===== src/rtl/instr_fetch.sv =====
// instr_fetch: PC/fetch stage with branch-target LUT, IDLE/RUN/DONE sequencing and cycle counter; INSTR_FETCH_LINK_EN adds branch-and-link
module instr_fetch #(
  parameter int PC_W = 10,
  parameter int LUT_DEPTH = 4,
  parameter int CNT_W = 16
) (
  input  logic                         Clk,
  input  logic                         Reset,
  input  logic                         Start,
  input  logic [PC_W-1:0]              StartAddr,
  input  logic                         LutWrEn,
  input  logic [$clog2(LUT_DEPTH)-1:0] LutAddr,
  input  logic [PC_W-1:0]              LutData,
  input  logic                         Branch,
  input  logic                         CondFlag,
  input  logic [$clog2(LUT_DEPTH)-1:0] TargSel,
  input  logic                         Link,
  input  logic                         Ret,
  input  logic                         Ack,
  output logic [PC_W-1:0]              ProgCtr,
  output logic                         Running,
  output logic                         Done,
  output logic [CNT_W-1:0]             CycleCnt,
  output logic [PC_W-1:0]              LinkAddr
);
  typedef enum logic [1:0] {IDLE, RUN, DONE} state_t;
  state_t state, state_n;
  logic [PC_W-1:0] pc_n;
  logic [CNT_W-1:0] cnt_n;
  logic [PC_W-1:0] lut [LUT_DEPTH];
  logic lut_we;
  logic take;
  logic ret;
  logic [PC_W-1:0] link_q;
  assign take = Branch && CondFlag;
  assign Running = state == RUN;
  assign Done = state == DONE;
  assign LinkAddr = link_q;
`ifdef INSTR_FETCH_LINK_EN
  assign ret = Ret;
  always_ff @(posedge Clk or posedge Reset) begin
    if (Reset)
      link_q <= '0;
    else if (state == RUN && !Ack && !Ret && take && Link)
      link_q <= ProgCtr + PC_W'(1);
  end
`else
  logic unused_link;
  assign unused_link = Link | Ret;
  assign ret = 1'b0;
  assign link_q = '0;
`endif
  always_comb begin
    state_n = state;
    pc_n = ProgCtr;
    cnt_n = CycleCnt;
    lut_we = 1'b0;
    if (state != RUN) begin
      lut_we = LutWrEn;
      if (Start) begin
        state_n = RUN;
        pc_n = StartAddr;
        cnt_n = '0;
      end
    end else begin
      cnt_n = &CycleCnt ? CycleCnt : CycleCnt + CNT_W'(1);
      // Ack freezes the PC; later rules only apply when no halt is pending
      if (Ack)
        state_n = DONE;
      else
        pc_n = ret ? link_q : take ? ProgCtr + lut[TargSel] : ProgCtr + PC_W'(1);
    end
  end
  always_ff @(posedge Clk or posedge Reset) begin
    if (Reset) begin
      state <= IDLE;
      ProgCtr <= '0;
      CycleCnt <= '0;
      lut <= '{default: '0};
    end else begin
      state <= state_n;
      ProgCtr <= pc_n;
      CycleCnt <= cnt_n;
      if (lut_we)
        lut[LutAddr] <= LutData;
    end
  end
endmodule


===== config.mk =====
export PLATFORM = asap7
export DESIGN_NAME = instr_fetch
export DESIGN_NICKNAME = d
export VERILOG_FILES = /design/src/rtl/instr_fetch.sv
export SDC_FILE = /design/constraint.sdc
export NUM_CORES = 1
export LEC_CHECK = 0
export ABC_AREA = 1
export BUFFER_PORTS_ARGS = -buffer_cell BUFx2_ASAP7_75t_R
export CAP_MARGIN = 15
export CORE_UTILIZATION = 25
export CORNER = TC
export CTS_BUF_LIST = BUFx4_ASAP7_75t_R BUFx8_ASAP7_75t_R
export DETAILED_ROUTE_END_ITERATION = 12
export HOLD_SLACK_MARGIN = 15.0
export SLEW_MARGIN = 10
export SYNTH_ARGS = -nofsm -noshare
export SYNTH_HDL_FRONTEND = slang
export SYNTH_SLANG_ARGS = --single-unit

===== constraint.sdc =====
# times in ps, capacitances in fF
create_clock -name Clk -period 960 [get_ports Clk]
set_input_delay 48 -clock Clk [delete_from_list [all_inputs] [get_ports Clk]]
set_output_delay 48 -clock Clk [all_outputs]
set_load 2 [all_outputs]

==> impl_metrics.json, run 1 <==
{
  "cp_common_cell": "INVx1",
  "cts_tree": "done",
  "clk_pin_slew_ps": 22,
  "netlist_area_um2": 64.3,
  "cp-start-kind": "register",
  "period_share": 0.416,
  "wl_mm": 1.31,
  "r2r_cells": 10,
  "grt_max_degree": 69,
  "yosysTopAreaCell": "DFFASRHQNx1",
  "area_growth_pct": 17.0,
  "grtUsageTotal": 0.0502,
  "path_max_fanout": 11,
  "drt_first_pass_iters": 4,
  "wl_m4_um": 70,
  "grt_first_pass_wirelength_mm": 2.05,
  "design_area_um2": 75.2,
  "drc": 0,
  "slew_violations": 0,
  "synth_warnings": 1,
  "setup_violations": 0,
  "power.density_nw_per_um2": 5560,
  "critPathTopFamily": "simple AND/OR/NAND/NOR gates",
  "final_common_cell": "BUFx2",
  "arrival_ps": 444,
  "ir_drop_v": 0.00133,
  "clock_latency_ps": 64,
  "root_buffer": "BUFx4",
  "hold_viol": 0,
  "multiInputGateArea_um2": 32.4,
  "synthTopCellsByArea": "DFFASRHQNx1 (40%), NAND2x1 (9.4%), NOR2x1 (7.3%)",
  "die_w_um": 18.0,
  "period_minus_slack_ps": 400,
  "drt-m2-wl_um": 551,
  "coreArea_um2": 255,
  "num_antenna_cells": 0,
  "mostFrequentLayoutCells": "BUFx2 (72), NAND2x1 (69), DFFASRHQNx1 (68), TIEHIx1 (68), INVx1 (58)",
  "path_cells": "NOR2x1 -> AND3x1 -> NAND2x1 -> NOR2x1 -> INVx1 -> OR4x1 -> INVx1 -> AO21x1 -> INVx1 -> OAI21x1",
  "fin_skew_ps": 4.01,
  "grt.overflow.total": 0,
  "layout.nets": 650,
  "clockBufferDepth": 2,
  "synth-seq-area-share": 0.401,
  "run_status": "complete, no violations",
  "start_util": 0.253,
  "cts_resized": 0,
  "final.setup.worst_slack_ps": 560,
  "cp-end-kind": "register",
  "wl_per_cell_um": 1.78,
  "final.setup.tns_ps": 0,
  "io_pins": 71,
  "ctsHtreeMaxLevel": 3,
  "num_rows": 59,
  "ys_types": 29,
  "min_path_type": "input port to register",
  "grt_setup_unrepaired": "false",
  "numPortBuffers": 58,
  "fillers": 1243,
  "first_iter_violations": 61,
  "register_area_um2": 25.8,
  "cts_buffers": 9,
  "drv_cap": 0,
  "routed_via_density": 5.94,
  "wl_m3_um": 636,
  "synth-seq-cells": 68,
  "ant_nets": 0,
  "grt_pass1_vias": 4097,
  "r2r_end": "CycleCnt[12]",
  "syn_area_per_cell_um2": 0.133,
  "whs_endpoint": "ProgCtr[7]",
  "crit_required_ps": 1004,
  "synthCells": 484,
  "place_worst_setup_slack_ps": 502,
  "critPathKind": "register to register",
  "reg2reg_slack_ps": 560,
  "place.detailed.hpwl_um": 957,
  "worstMarginPinSlew_ps": 216,
  "power.total_w": 0.000418,
  "place_congestion": 0.526,
  "die_area_um2": 325,
  "die_h_um": 18.0,
  "vias": 4384,
  "crit_path_top_delay_cell": "DFFASRHQNx1",
  "cts.sinks": 68,
  "timing.fmax_mhz": 2500,
  "maxSlewHeadroom": 0.326,
  "critPathBufInv": 3,
  "critical-path-max-stage-delay_ps": 80,
  "r2r-start": "CycleCnt[0]",
  "synth_top_cell_area_share": 0.401,
  "hp-start": "StartAddr[7]",
  "p_leak_nw": 48.3,
  "hold_depth": 4,
  "final_layout_size_suffix_gt1_frac": 0.255,
  "placed_cell_area_um2": 72.5
}
==> area by class of cell <==
| class | count | area share |
|---|---|---|
| Timing Repair Buffer | 74 | 0.0721 |
| Inverter | 66 | 0.0411 |
| Multi-Input combinational cell | 319 | 0.430 |
| Clock inverter | 3 | 0.00330 |
| Clock buffer | 12 | 0.0192 |
| Tap cell | 118 | 0.0458 |
| Sequential cell | 68 | 0.343 |
| Tie cell | 78 | 0.0454 |
==> report_power, final <==
part | internal [W] | switching [W] | total (W)
logic | 0.0000912 | 0.000114 | 0.000205
clock network | 0.0000286 | 0.0000308 | 0.0000594
registers | 0.000127 | 0.0000269 | 0.000154
==> worst max-delay path by stage <==
stage                start      endpoint  slack (ps)  depth (start not counted)
5_1_grt        CycleCnt[0]  CycleCnt[12]         547                         10
2_1_floorplan   TargSel[0]    ProgCtr[6]         610                         15
3_5_place_dp    TargSel[0]    ProgCtr[6]         502                         15
3_3_place_gp    TargSel[0]    ProgCtr[6]         506                         15
4_1_cts           state[1]       lut[12]         566                          7
6_report       CycleCnt[0]  CycleCnt[12]         560                         10
==> what timing repair did <==
item                                   CTS  global route
setup buffers                            0             0
endpoints found under the hold margin   36             0
setup endpoints to repair                0             0
hold buffers                            14             0
==> tightest hold or removal path, cell delays in order <==
cell and delay, ps:
BUFx2 16, OA21x2 23, OAI21x1 7, NAND2x1 6
==> synthesized netlist by cell type <==
master       number
MAJx2             1
OA21x2           41
OAI21x1          38
DFFASRHQNx1      68
NAND3x1           2
BUFx12f           4
AOI21x1          24
NOR2x1           54
NAND2x1          69
BUFx3             2
NAND2x2           2
AND3x1           11
INVx1            59
BUFx4f            1
BUFx5             1
INVx8             1
FAx1              1
BUFx2            21
AND2x2            7
XOR2x2           10
AO22x1           11
TIEHIx1           1
XOR2x1            3
TIELOx1           1
AO21x1           34
INVx2             6
OR3x1             6
OR4x1             3
OAI22x1           2
==> stage by stage <==
| stage | utilization | instances | hold WS, ps |
|---|---|---|---|
| after floorplan | - | 560 | 55.5 |
| after global placement | 0.285 | 709 | 57.9 |
| after detailed placement | 0.285 | 709 | 57.5 |
| after CTS | 0.295 | 738 | 19.9 |
| after global routing | 0.295 | 738 | 17.7 |
| final | 0.295 | 738 | 22.0 |
==> state kept, by name (all words and copies together) (netlist names) <==
name      cells
CycleCnt     16
state         2
ProgCtr      10
lut          40
==> metal layers <==
| layer | GRT usage | share of wire |
|---|---|---|
| M2 | 0.113 | 0.42 |
| M3 | 0.0997 | 0.48 |
| M4 | 0.0143 | 0.053 |
| M5 | 0.0197 | 0.042 |
| M6 | 0 | 0 |
| M7 | 0 | 0 |
==> cells by family after synthesis <==
family | share of synthesized area
flip-flops | 0.401
buffers and inverters | 0.0943
AND/OR/NAND/NOR | 0.214
XOR/XNOR | 0.0331
other | 0.00136
adder cells (fa/ha/maj) | 0.00522
AO/OA/AOI/OAI | 0.251
Note: power is estimated with default switching activity, not from simulation.
==> run 2, diff against run 1 <==
Settings changed: ABC_AREA 1 to 0.
Clock period 960 ps to 330 ps, I/O delays scaled along.
==> impl_metrics.json, run 2 <==
{
  "run_status": "complete, but fails checks",
  "failed_checks": "setup timing",
  "final_common_cell": "BUFx2",
  "drv_cap": 0,
  "die_h_um": 17.8,
  "hp-start": "StartAddr[9]",
  "cts.sinks": 68,
  "yosys-top-cells-count": "DFFASRHQNx1 (68), NAND2x1 (60), INVx1 (59)",
  "pwr-share-seq": 0.313,
  "synth.most_common_cell": "DFFASRHQNx1",
  "fillers": 1229,
  "final.setup.worst_slack_ps": -97.1,
  "grt_setup_unrepaired": "true",
  "place_worst_setup_slack_ps": -99.2,
  "path_cells": "NAND2x1 -> OA211x2 -> OA31x2 -> INVx2 -> FAx1 -> AND3x1 -> AO32x1 -> OA31x2 -> AO221x1 -> AND4x1 -> XNOR2x2 -> NAND3x1 -> AND3x1",
  "setup_violations": 20,
  "grt_first_pass_wirelength_mm": 2.34,
  "syn_area_per_cell_um2": 0.135,
  "top_regs": "lut x40, CycleCnt x16, ProgCtr x10",
  "synth_xor_area_frac": 0.0309,
  "largest_reg_flops": 40,
  "r2r_cells": 13,
  "crit_path_top_delay_cell": "DFFASRHQNx1",
  "numPortBuffers": 58,
  "wl_m3_um": 677,
  "clock_latency_ps": 67,
  "yosysTopAreaCell": "DFFASRHQNx1",
  "period_minus_slack_ps": 427,
  "drt-m2-wl_um": 644,
  "r2r_end": "ProgCtr[8]",
  "reg2reg_slack_ps": -97,
  "async_flop_share": 1.00,
  "place.detailed.hpwl_mm": 1.06,
  "critical-path-max-stage-delay_ps": 68,
  "whs_endpoint": "ProgCtr[9]",
  "ir_drop_v": 0.00505,
  "critPathKind": "register to register",
  "worstMarginPinSlew_ps": 136,
  "p_leak_nw": 66.1,
  "place_congestion": 0.524,
  "hold_viol": 0,
  "clockPowerShare": 0.123,
  "switching_share": 0.368,
  "synthTopCellsByArea": "DFFASRHQNx1 (41%), OA21x2 (9.3%), NAND2x1 (8.4%)",
  "io_pins": 71,
  "coreArea_um2": 246,
  "design_area_um2": 85.5,
  "maxSlewHeadroom": 0.577,
  "highest_layer": "M5",
  "timing.fmax_mhz": 2340,
  "drt_first_pass_iters": 3,
  "synthFlopType": "DFFASRHQNx1",
  "power.density_nw_per_um2": 16400,
  "path_max_fanout": 4,
  "die_w_um": 17.8,
  "synthCells": 462,
  "grt_max_degree": 69,
  "grt.overflow.total": 0,
  "final_layout_size_suffix_gt1_frac": 0.490,
  "synth-simple-area-share": 0.205,
  "register_area_um2": 25.8,
  "start_util": 0.253,
  "arrival_ps": 475,
  "area_growth_pct": 37.4,
  "multiInputGateArea_um2": 31.6,
  "grtUsageTotal": 0.0575,
  "first_iter_violations": 121,
  "wl_mm": 1.46,
  "clk_pin_slew_ps": 26,
  "cts_buffers": 9,
  "vias": 5072,
  "die_area_um2": 316,
  "mostFrequentLayoutCells": "BUFx2 (121), BUFx3 (79), DFFASRHQNx1 (68), TIEHIx1 (68), NAND2x1 (59)",
  "wl_per_cell_um": 1.72,
  "clockBufferDepth": 2,
  "final.setup.tns_ps": -548,
  "cts_tree": "done",
  "grt_pass1_vias": 4702,
  "fin_skew_ps": 5.03,
  "min_path_type": "input port to register",
  "placed_cell_area_um2": 77.9,
  "num_antenna_cells": 0,
  "synth-seq-area-share": 0.414,
  "synth-seq-cells": 68,
  "top_register": "lut",
  "routed_via_density": 5.99,
  "synth_comb_area_leader": "compound AO/OA/AOI/OAI gates",
  "ctsHtreeMaxLevel": 3,
  "num_rows": 58,
  "slew_violations": 0,
  "wl_m4_um": 112,
  "r2r-start": "lut[0]",
  "cp-start-kind": "register",
  "cp-end-kind": "register",
  "power.switching_w": 0.000515,
  "root_buffer": "BUFx4",
  "crit_required_ps": 378,
  "period_share": 1.29,
  "hold_depth": 5,
  "synth_top_cell_area_share": 0.414,
  "layout.nets": 760,
  "ys_types": 40,
  "ant_nets": 0,
  "synth_warnings": 1,
  "synth_compound_area_frac": 0.254,
  "holdWs_ps": 16.8,
  "drc": 0,
  "comb_power_share": 0.564,
  "power.total_w": 0.00140,
  "synth_fa_ha_area_frac": 0.0159,
  "netlist_area_um2": 62.2,
  "p_int_w": 0.000883
}
==> run 2: changes by cell type after synthesis, sizes merged, moves of 9 or more <==
cell	previous run	this run
AOI21	24	3
OA21	41	57
NAND2	71	60
NOR2	54	7
XNOR2	0	9
XOR2	13	3
OAI21	38	11
AO22	11	2
OA211	0	22
AND3	11	27
==> run 2: worst max-delay path by stage <==
| stage | startpoint | to | slack (ps) |
|---|---|---|---|
| 2_1_floorplan | lut[10] | ProgCtr[8] | -96 |
| 3_3_place_gp | lut[0] | ProgCtr[8] | -96 |
| 3_5_place_dp | lut[0] | ProgCtr[8] | -99 |
| 4_1_cts | lut[0] | ProgCtr[8] | -100 |
| 5_1_grt | lut[0] | ProgCtr[8] | -117 |
| 6_report | lut[0] | ProgCtr[8] | -97 |
==> run 2: power groups by stage <==
stage	Combinational [W]	Sequential, W	Clock (W)
3_3_place_gp	0.000746	0.000445	0
2_1_floorplan	0.000544	0.000448	0
3_5_place_dp	0.000748	0.000445	0
4_1_cts	0.000788	0.000438	0.000174
5_1_grt	0.000832	0.000445	0.000181
6_report	0.000788	0.000438	0.000172
==> run 2: per-stage QoR <==
stage,utilization,std cells
global placement,0.317,759
detailed placement,0.317,759
CTS,0.346,845
global route,0.347,847
floorplan,-,538
finish,0.347,847
==> run 2: timing repair <==
item                                   in CTS  in global routing
hold buffers                               62                  1
setup buffers                               9                  2
gates resized for setup                     4                  5
endpoints found under the hold margin     121                  9
setup endpoints to repair                  20                 34
pin swaps                                  26                  8
==> run 2: critical path, delay by kind of cell, from the launching register on <==
kind | cells | cell delay [ps]
compound gates | 5 | 143
flops | 1 | 68
buf+inv | 1 | 9
fa+ha+maj | 1 | 34
simple gates | 5 | 116
xor+xnor | 1 | 39
==> run 2: kinds of logic (layout without fill, tap and decap cells) <==
family | after synthesis | after routing
adders and majority gates | 7 | 7
AOI/OAI and AO/OA | 143 | 143
buffers and inverters | 90 | 283
other | 2 | 78
DFF | 68 | 68
and+or+nand+nor | 140 | 140
xor gates and xnor gates | 12 | 12
==> run 2: layer usage <==
| layer | GRT usage | up-vias |
|---|---|---|
| M7 | 0 | - |
| M6 | 0 | 0 |
| M5 | 0.0110 | 0 |
| M4 | 0.0184 | 31 |
| M3 | 0.107 | 212 |
| M2 | 0.146 | 2814 |
| M1 | - | 2015 |
==> run 2: layout make-up <==
cell class | count | share of cell area
clock buffers | 9 | 0.0107
clock inverters | 7 | 0.0111
inverters | 59 | 0.0309
multi-input cells | 302 | 0.369
flip-flops and latches | 68 | 0.302
well taps | 116 | 0.0396
tie cells | 78 | 0.0399
repair buffers | 208 | 0.197
